==> src/rtl/count_pulse_gen.sv <==
// count_pulse_gen: burst generator emitting n_pulses count pulses of HI_LEN/LO_LEN cycles, then a one-cycle done.
// Define COUNT_PULSE_GEN_LOOP_EN to let start in DONE restart a burst without passing through IDLE.
module count_pulse_gen #(
    parameter int N_W    = 4,
    parameter int HI_LEN = 5,
    parameter int LO_LEN = 5,
    parameter int LEN_W  = 8
) (
    input  logic           clk,
    input  logic           rst,
    input  logic           start,
    input  logic [N_W-1:0] n_pulses,
    output logic           count,
    output logic           busy,
    output logic           done,
    output logic [1:0]     s_out,
    output logic [N_W-1:0] sent
);
    typedef enum logic [1:0] {IDLE = 2'b00, HIGH = 2'b01, LOW = 2'b10, DONE = 2'b11} state_t;
    state_t           state_q, state_d;
    logic [LEN_W-1:0] len_q, len_d;
    logic [N_W-1:0]   n_q, n_d, sent_q, sent_d;
    logic             count_q, count_d;
    logic             accept;
`ifdef COUNT_PULSE_GEN_LOOP_EN
    assign accept = start && (state_q == IDLE || state_q == DONE);
`else
    assign accept = start && state_q == IDLE;
`endif
    always_comb begin
        state_d = state_q;
        len_d   = len_q;
        n_d     = n_q;
        sent_d  = sent_q;
        if (accept) begin
            n_d     = n_pulses;
            sent_d  = '0;
            len_d   = '0;
            state_d = n_pulses != '0 ? HIGH : DONE;
        end else begin
            case (state_q)
                HIGH: begin
                    len_d   = len_q == LEN_W'(HI_LEN - 1) ? '0 : len_q + 1'b1;
                    state_d = len_q == LEN_W'(HI_LEN - 1) ? LOW : HIGH;
                    sent_d  = len_q == LEN_W'(HI_LEN - 1) ? sent_q + 1'b1 : sent_q;
                end
                LOW: begin
                    len_d   = len_q == LEN_W'(LO_LEN - 1) ? '0 : len_q + 1'b1;
                    state_d = len_q != LEN_W'(LO_LEN - 1) ? LOW : (sent_q == n_q ? DONE : HIGH);
                end
                DONE:    state_d = IDLE;
                default: state_d = IDLE;
            endcase
        end
        count_d = state_d == HIGH;
    end
    always_ff @(posedge clk) begin
        if (rst) begin
            state_q <= IDLE;
            len_q   <= '0;
            n_q     <= '0;
            sent_q  <= '0;
            count_q <= 1'b0;
        end else begin
            state_q <= state_d;
            len_q   <= len_d;
            n_q     <= n_d;
            sent_q  <= sent_d;
            count_q <= count_d;
        end
    end
    assign count = count_q;
    assign busy  = state_q != IDLE;
    assign done  = state_q == DONE;
    assign s_out = state_q;
    assign sent  = sent_q;
endmodule
==> config.mk <==
export PLATFORM = asap7
export DESIGN_NAME = count_pulse_gen
export DESIGN_NICKNAME = d
export VERILOG_FILES = /design/src/rtl/count_pulse_gen.sv
export SDC_FILE = /design/constraint.sdc
export NUM_CORES = 1
export LEC_CHECK = 0
export BUFFER_PORTS_ARGS = -buffer_cell BUFx2_ASAP7_75t_R
export CAP_MARGIN = 20
export CORE_ASPECT_RATIO = 0.75
export CORE_MARGIN = 1
export CORE_UTILIZATION = 35
export CORNER = BC
export CTS_BUF_LIST = BUFx16f_ASAP7_75t_R
export CTS_CLUSTER_DIAMETER = 30
export DETAILED_ROUTE_END_ITERATION = 12
export GPL_TIMING_DRIVEN = 0
export PLACE_DENSITY = 0.62
export SYNTH_ARGS = -nofsm -noshare
export SYNTH_HDL_FRONTEND = slang
export SYNTH_SLANG_ARGS = --single-unit
==> constraint.sdc <==
# times in ps, capacitances in fF
create_clock -name clk -period 360 [get_ports clk]
set_input_delay 54 -clock clk [delete_from_list [all_inputs] [get_ports clk]]
set_output_delay 54 -clock clk [all_outputs]
set_load 10 [all_outputs]
==> results.md, run 1 <==
* Most instantiated library cell after synthesis: DFFHQNx1
* Clock Latency Late Sink at 28 ps
* Maximum VDD drop at 0.00336 V
* Synth top area cells: DFFHQNx1, NAND2x1, AND3x1, XOR2x2, OA211x2
* DRT iter0 DRCs at 12
* Power per cell area at roughly 13,000 nW/um^2
* Maximum root-to-sink buffer count at 2
* Gate Count Post-Synth at ~100
* Hold Buf Count CTS at 0
* Ys Warns at 1
* Sum of negative setup slack at 0 ps
* Share of layout cells above drive strength 1 at between 30% and 40%
* Share of the synthesized area in the top cell type at approximately two fifths
* Register Area at 5.54 um^2
* Total GRT Usage at under 10%
* Slew Limit Headroom at approximately 86%
* Synth-to-layout area growth at 23.9%
* # setup viols final at 0
* Post-CTS Setup Bufs at 0
* P_leak at 10.6 nW
* Largest area contributor in the synthesized netlist: DFFHQNx1
* Startpoint types: register
* Mapped Area at around 13 um^2
* Largest net degree at the start of global routing at 12
* Die area at roughly 68 um^2
* CP max FO at 5
* Die Wd at 9.17 um
* I/O pin total at 16
* Critical path type: register to register
* Fmax at between 4 and 5 GHz
* Crit path DAT at between 200 and 250 ps
* Period utilization at between 50% and 60%
* Multi-input logic area at around 7.2 um^2
* Residual DRC count at 0
* Hold WC Path Type: primary input to register
* Final Skew at between 1 and 1.5 ps
* Antenna cells at 0
* Clk slew on worst S/H paths at 8 ps
* Std-Cell Rows at 19
* Initial Utilization at between 30% and 40%
* Routed WL per cell at between 1 and 1.5 um
* M3 Use GR at around 8.9%
* Via/cell ratio at between 5 and 6
* GRT Residual Overflow at 0
* Root buf cell: BUFx16f
* Status: finished clean
* RePlAce Congestion at 0.468
* Max-slew violations at 0
* Vias in the first global route at ~900
* Unrepaired setup endpoints after global routing: no
* Detail Route Antenna Nets at 0
* Hold depth at 2
* Final nets at roughly 130
* Yosys cell types at 22
* CTS tree: done
* Inserted Clock Buffers at 3
* Syn Area/Cell at around 0.13 um^2
* DP HPWL at 178 um
* First-pass GRT wire length at slightly below 400 um
* Post-synth top cells: DFFHQNx1, NAND2x1, AND3x1, INVx1
* 1st-pass router iterations at 2
* Port Buf Inserts at 15
* Fin worst setup slack at between 150 and 200 ps
* Filler cells at a little under 200
* Worst Tran Pin Value at between 40 and 50 ps
* M2 usage at 9.35%
* Min Clock Period, post-route at 209 ps
* MaxCap Viol Count at 0
* Dpl ws at 146 ps
* Post-synthesis sequential area ratio at roughly 40%
* GRT M4 Usage at about 2%
* Die Y at 7.38 um
* Reg-to-reg setup timing slack at around 150 ps
* Flops & latches, synth at 19
* Post-CTS Resized at 0
* Core Area at around 37 um^2
* Clock sinks at 19
* Final Hold Fails at 0
* Busiest grt layer: M2
* Routed via count at 899
* Reg2Reg Depth at 5
* WP data required at 380 ps
* H-tree level count at 1
* Synthesized Nets at ~110
* Final WL at around 220 um
* Ys flop type: DFFHQNx1
* CP Capture Type: register
* FFs w/ async S/R, synth at 0%
[final timing paths]
kind                                 end  startpoint
worst min register to register  len_q[3]    len_q[3]
worst max-delay path            len_q[7]    s_out[1]
worst max register to register  len_q[7]    s_out[1]
worst min-delay path            s_out[1]         rst
[layer usage]
layer	part of all wire (%)	routed length, um	vias up
M7	0	0	-
M6	0	0	0
M5	3.6	8	0
M4	7.7	17	11
M3	45	99	42
M2	43	95	467
M1	-	-	379
[state kept, by name (all words and copies together), names as in the netlist]
register and flops:
count 1, len_q 8, n_q 4, s_out 2
sent 4
[per-stage QoR]
step	utilization (%)	instance area, um^2	cells	hold WS (ps)	power, mW
2_1_floorplan	-	13.5	102	48.0	0.110
3_3_place_gp	42.9	15.7	155	49.4	0.115
3_5_place_dp	42.9	15.7	155	50.7	0.115
4_1_cts	45.7	16.7	159	34.1	0.224
5_1_grt	45.7	16.7	159	34.2	0.227
6_report	45.7	16.7	159	34.3	0.223
[cell families (layout without fill, tap and decap cells)]
kind of cell	after synthesis	count (layout)	synth area share, %
flip-flops	19	19	41.1
XOR/XNOR	9	9	10.9
AO/OA/AOI/OAI	10	10	8.32
buffers and inverters	14	33	5.30
AND/OR/NAND/NOR	50	50	34.4
[critical path: stages (launching register included)]
cell	delay [ps]
DFFHQNx1	52
XNOR2x1	28
OR5x1	46
OR4x1	33
XOR2x2	27
AND2x4	13
[area by class of cell]
type / count / share of cell area, %
Buffer: 3 / 1.40
Clock buffer: 3 / 5.76
Clock inverter: 1 / 0.349
Inverter: 11 / 2.88
Multi-Input combinational cell: 69 / 43.3
Sequential cell: 19 / 33.2
Tap cell: 38 / 6.63
Timing Repair Buffer: 15 / 6.54
[report_power, final]
part / internal [mW] / switching [mW]
clock network: 0.0769 / 0.0329
logic: 0.0122 / 0.0146
registers: 0.0840 / 0.00268
total: 0.173 / 0.0501
[layout by cell type (no fill, tap or decap), types with 3 or more instances in the layout]
cell and n:
DFFHQNx1 19, AND2x2 4, NAND2x1 15, OR2x2 3, INVx1 11, OR4x1 3
OR5x1 4, XOR2x2 5, OAI21x1 3, OA211x2 5, AND3x1 12, BUFx2 17
BUFx16f 3, NOR2x1 4
(Power assumes the default switching activity.)
==> run 2: changes to the inputs <==
ABC_AREA = 1   (was not set)
PLACE_DENSITY = 0.63   (was 0.62)
clock period = 170 ps   (was 360 ps; I/O delays follow)
==> run 2 against run 1 <==
Effect of this change: highest routed layer unchanged; total power grew 120%; first-iteration DRC count grew to 4.5 times the previous value; clock skew decreased by 0.12 ps; count of clock-buffer cells in the layout is the same; clock power up 110%; sequential share of layout area decreased by 7.2 points; synthesized cell count is 38% higher; largest power group unchanged; routed wire length rose by 24%.
==> results.md, run 2 <==
* Port Buf Inserts at 15 (unchanged)
* Cell Chain, Critical Path: NAND2x1 > OR4x2 > NOR2x2 > NAND2x1 > AOI21x1 (was XNOR2x1 > OR5x1 > OR4x1 > XOR2x2 > AND2x4)
* Startpoint types: register (unchanged)
* Syn Area/Cell at 0.127 um^2 (was 0.132 um^2)
* P_leak at 13.6 nW (was 10.6 nW)
* MaxCap Viol Count at 0 (unchanged)
* Hold Crit Start: n_pulses[2] (was rst)
* Largest area contributor in the synthesized netlist: DFFHQNx1 (unchanged)
* Synthesized Nets at 148 (was 109)
* Status: finished clean (unchanged)
* Slew Limit Headroom at 85.7% (was 86.1%)
* Hold WC Path Type: primary input to register (unchanged)
* DRT iter0 DRCs at 54 (was 12)
* Post-synth top cells: NAND2x1, DFFHQNx1, INVx1, NOR2x1, OAI21x1 (was DFFHQNx1, NAND2x1, AND3x1, INVx1)
* Slowest cell delay on critical path at 50 ps (was 52 ps)
* Synth-to-layout area growth at 18.9% (was 23.9%)
* Yosys cell types at 26 (was 22)
* Flops & latches, synth at 19 (unchanged)
* Clock sinks at 19 (unchanged)
* Die Wd at 10.3 um (was 9.17 um)
* Share of layout cells above drive strength 1 at 35.6% (was 35.5%)
* Max FFs per register at 8 (unchanged)
* Clk slew on worst S/H paths at 8 ps (about the same)
* Max-slew violations at 0 (unchanged)
* Die area at 84.2 um^2 (was 67.6 um^2)
* Crit path DAT at 177 ps (was 229 ps)
* Final Skew at 1.32 ps (was 1.44 ps)
* WP buf/inv at 0 (unchanged)
* Vias in the first global route at 1,105 (was 912)
* Period utilization at 94.0% (was 58.0%)
* WP data required at 187 ps (was 380 ps)
* Post-synthesis sequential area ratio at 30.9% (was 41.1%)
* Design area at 21.3 um^2 (was 16.7 um^2)
* Post-Route Utilization at 43.7% (was 45.7%)
* Die Y at 8.20 um (was 7.38 um)
* Largest net degree at the start of global routing at 11 (was 12)
* Most instantiated library cell after synthesis: NAND2x1 (was DFFHQNx1)
* Std-Cell Rows at 22 (was 19)
* Detail Route Antenna Nets at 0 (unchanged)
* Share of the synthesized area in the top cell type at 30.9% (was 41.1%)
* Initial Utilization at 36.8% (was 36.9%)
* Post-CTS Resized at 0 (unchanged)
* FFs w/ async S/R, synth at 0% (unchanged)
* Hold depth at 2 (unchanged)
* CTS tree: done (unchanged)
* DP HPWL at 227 um (was 178 um)
* Residual DRC count at 0 (unchanged)
* Mapped Area at 17.9 um^2 (was 13.5 um^2)
* 1st-pass router iterations at 4 (was 2)
* Min Clock Period, post-route at 160 ps (was 209 ps)
* Via/cell ratio at 5.43 (was 5.65)
* RR Endpoint: sent[3] (was len_q[7])
* RePlAce Congestion at 0.482 (was 0.468)
* H-tree level count at 1 (unchanged)
* I/O pin total at 16 (unchanged)
* Maximum root-to-sink buffer count at 2 (unchanged)
* CP max FO at 5 (unchanged)
* Routed via count at 1,108 (was 899)
* First-pass GRT wire length at 479 um (was 391 um)
* Min-Delay Endpoint: n_q[2] (was s_out[1])
* Largest reg by FF count: len_q (unchanged)
* Placed instance area at 20.3 um^2 (was 15.7 um^2)
* Reg-to-reg setup timing slack at 10 ps (was 151 ps)
* Commonest non-fill, non-tap cell in the layout: NAND2x1 (was DFFHQNx1)
* Total GRT Usage at 4.33% (was 4.48%)
* Final Hold Fails at 0 (unchanged)
* Gate Count Post-Synth at 141 (was 102)
* Fmax at 6.26 GHz (was 4.79 GHz)
* Inserted Clock Buffers at 3 (unchanged)
* CP delay by family, top: simple AND/OR/NAND/NOR gates (unchanged)
* Final nets at 168 (was 129)
* Reg2Reg Depth at 5 (unchanged)
* # setup viols final at 0 (unchanged)
* Critical path type: register to register (unchanged)
* Most numerous cell on the critical path: NAND2x1
* Power per cell area at 23,000 nW/um^2 (was 13,400 nW/um^2)
* Synth top area cells: DFFHQNx1, NAND2x1, NOR2x1, OAI21x1, AOI21x1 (was DFFHQNx1, NAND2x1, AND3x1, XOR2x2, OA211x2)
* Core Area at 48.8 um^2 (was 36.6 um^2)
* Unrepaired setup endpoints after global routing: no (unchanged)
* CP Capture Type: register (unchanged)
* Antenna cells at 0 (unchanged)
* Root buf cell: BUFx16f (unchanged)
* Ys flop type: DFFHQNx1 (unchanged)
* Clock Latency Late Sink at 28 ps (about the same)
* Maximum VDD drop at 0.00908 V (was 0.00336 V)
* Total power at 0.489 mW (was 0.223 mW)
* Worst reg2reg startpoint: len_q[1] (was s_out[1])
* Sum of negative setup slack at 0 ps (unchanged)
* Crit-path slowest cell: DFFHQNx1 (unchanged)
* Post-CTS Setup Bufs at 0 (unchanged)
* Commonest non-fill, non-tap cells in the layout: NAND2x1, DFFHQNx1, INVx1, NOR2x1, BUFx2 (was DFFHQNx1, BUFx2, NAND2x1, AND3x1, INVx1)
* Ys Warns at 1 (unchanged)
* Hold Buf Count CTS at 0 (unchanged)
* Worst Tran Pin Value at 45.8 ps (was 44.6 ps)
* Routed WL per cell at 1.34 um (was 1.39 um)
* GRT Residual Overflow at 0 (unchanged)
* Final WL at 274 um (was 221 um)
==> run 2: cell types whose count changed in the layout (fill, tap and decap cells not counted), sizes merged, moves of 3 or more <==
cell | previous run | this run
NAND2 | 15 | 31
NOR2 | 4 | 19
INV | 12 | 22
AND3 | 12 | 4
AOI21 | 0 | 6
OAI21 | 3 | 7
OR5 | 4 | 0
AND2 | 5 | 2
BUF | 21 | 24
NAND3 | 0 | 3
OR2 | 3 | 0
==> run 2: worst max path at each step <==
stage / startpoint / to / slack (ps) / cells past startpoint
after CTS: len_q[1] / sent[3] / 10 / 5
after global placement: len_q[1] / sent[3] / 10 / 5
after floorplan: s_out[0] / s_out[1] / 9 / 6
final: len_q[1] / sent[3] / 10 / 5
after detailed placement: len_q[1] / sent[3] / 10 / 5
after global routing: len_q[0] / s_out[1] / 4 / 7
==> run 2: worst reg2reg max path, stage by stage, from the launching register on <==
cell	delay, ps
DFFHQNx1	50
NAND2x1	18
OR4x2	45
NOR2x2	18
NAND2x1	10
AOI21x1	9
==> run 2: kinds of logic (layout without fill, tap and decap cells) <==
group                  count (synthesis)  in the layout  synth area share (%)
flip-flops                            19             19                  30.9
AO/OA/AOI/OAI                         24             24                  15.7
buffers and inverters                 27             46                  9.76
XOR/XNOR                               9              9                  8.13
AND/OR/NAND/NOR                       62             62                  35.5
==> run 2: final cells by class <==
cell class | instances | area [um^2]
multi-input cells | 95 | 10.6
well taps | 44 | 1.28
inverters | 21 | 0.991
clock inverters | 1 | 0.0437
plain buffers | 6 | 0.758
repair buffers | 15 | 1.09
flip-flops and latches | 19 | 5.54
fillers | 250 | 27.4
clock buffers | 3 | 0.962
==> run 2: stage by stage <==
| step | setup slack, ps | hold WS (ps) | instances |
|---|---|---|---|
| finish | 10.2 | 19.4 | 204 |
| global route | 3.84 | 19.4 | 204 |
| detailed placement | 10.0 | 49.6 | 200 |
| global placement | 10.1 | 49.2 | 200 |
| floorplan | 9.19 | 36.6 | 141 |
| CTS | 10.2 | 18.9 | 204 |
==> run 2: per-layer routing <==
| metal | routed length (um) | GRT usage (%) |
|---|---|---|
| M2 | 122 | 9.67 |
| M3 | 126 | 8.32 |
| M4 | 19 | 2.06 |
| M5 | 5 | 1.07 |
| M6 | 0 | 0 |
| M7 | 0 | 0 |
==> run 2: power breakdown <==
part,switching (mW),internal (mW)
clock network,0.0685,0.162
registers,0.00500,0.178
logic,0.0451,0.0300
total,0.119,0.371
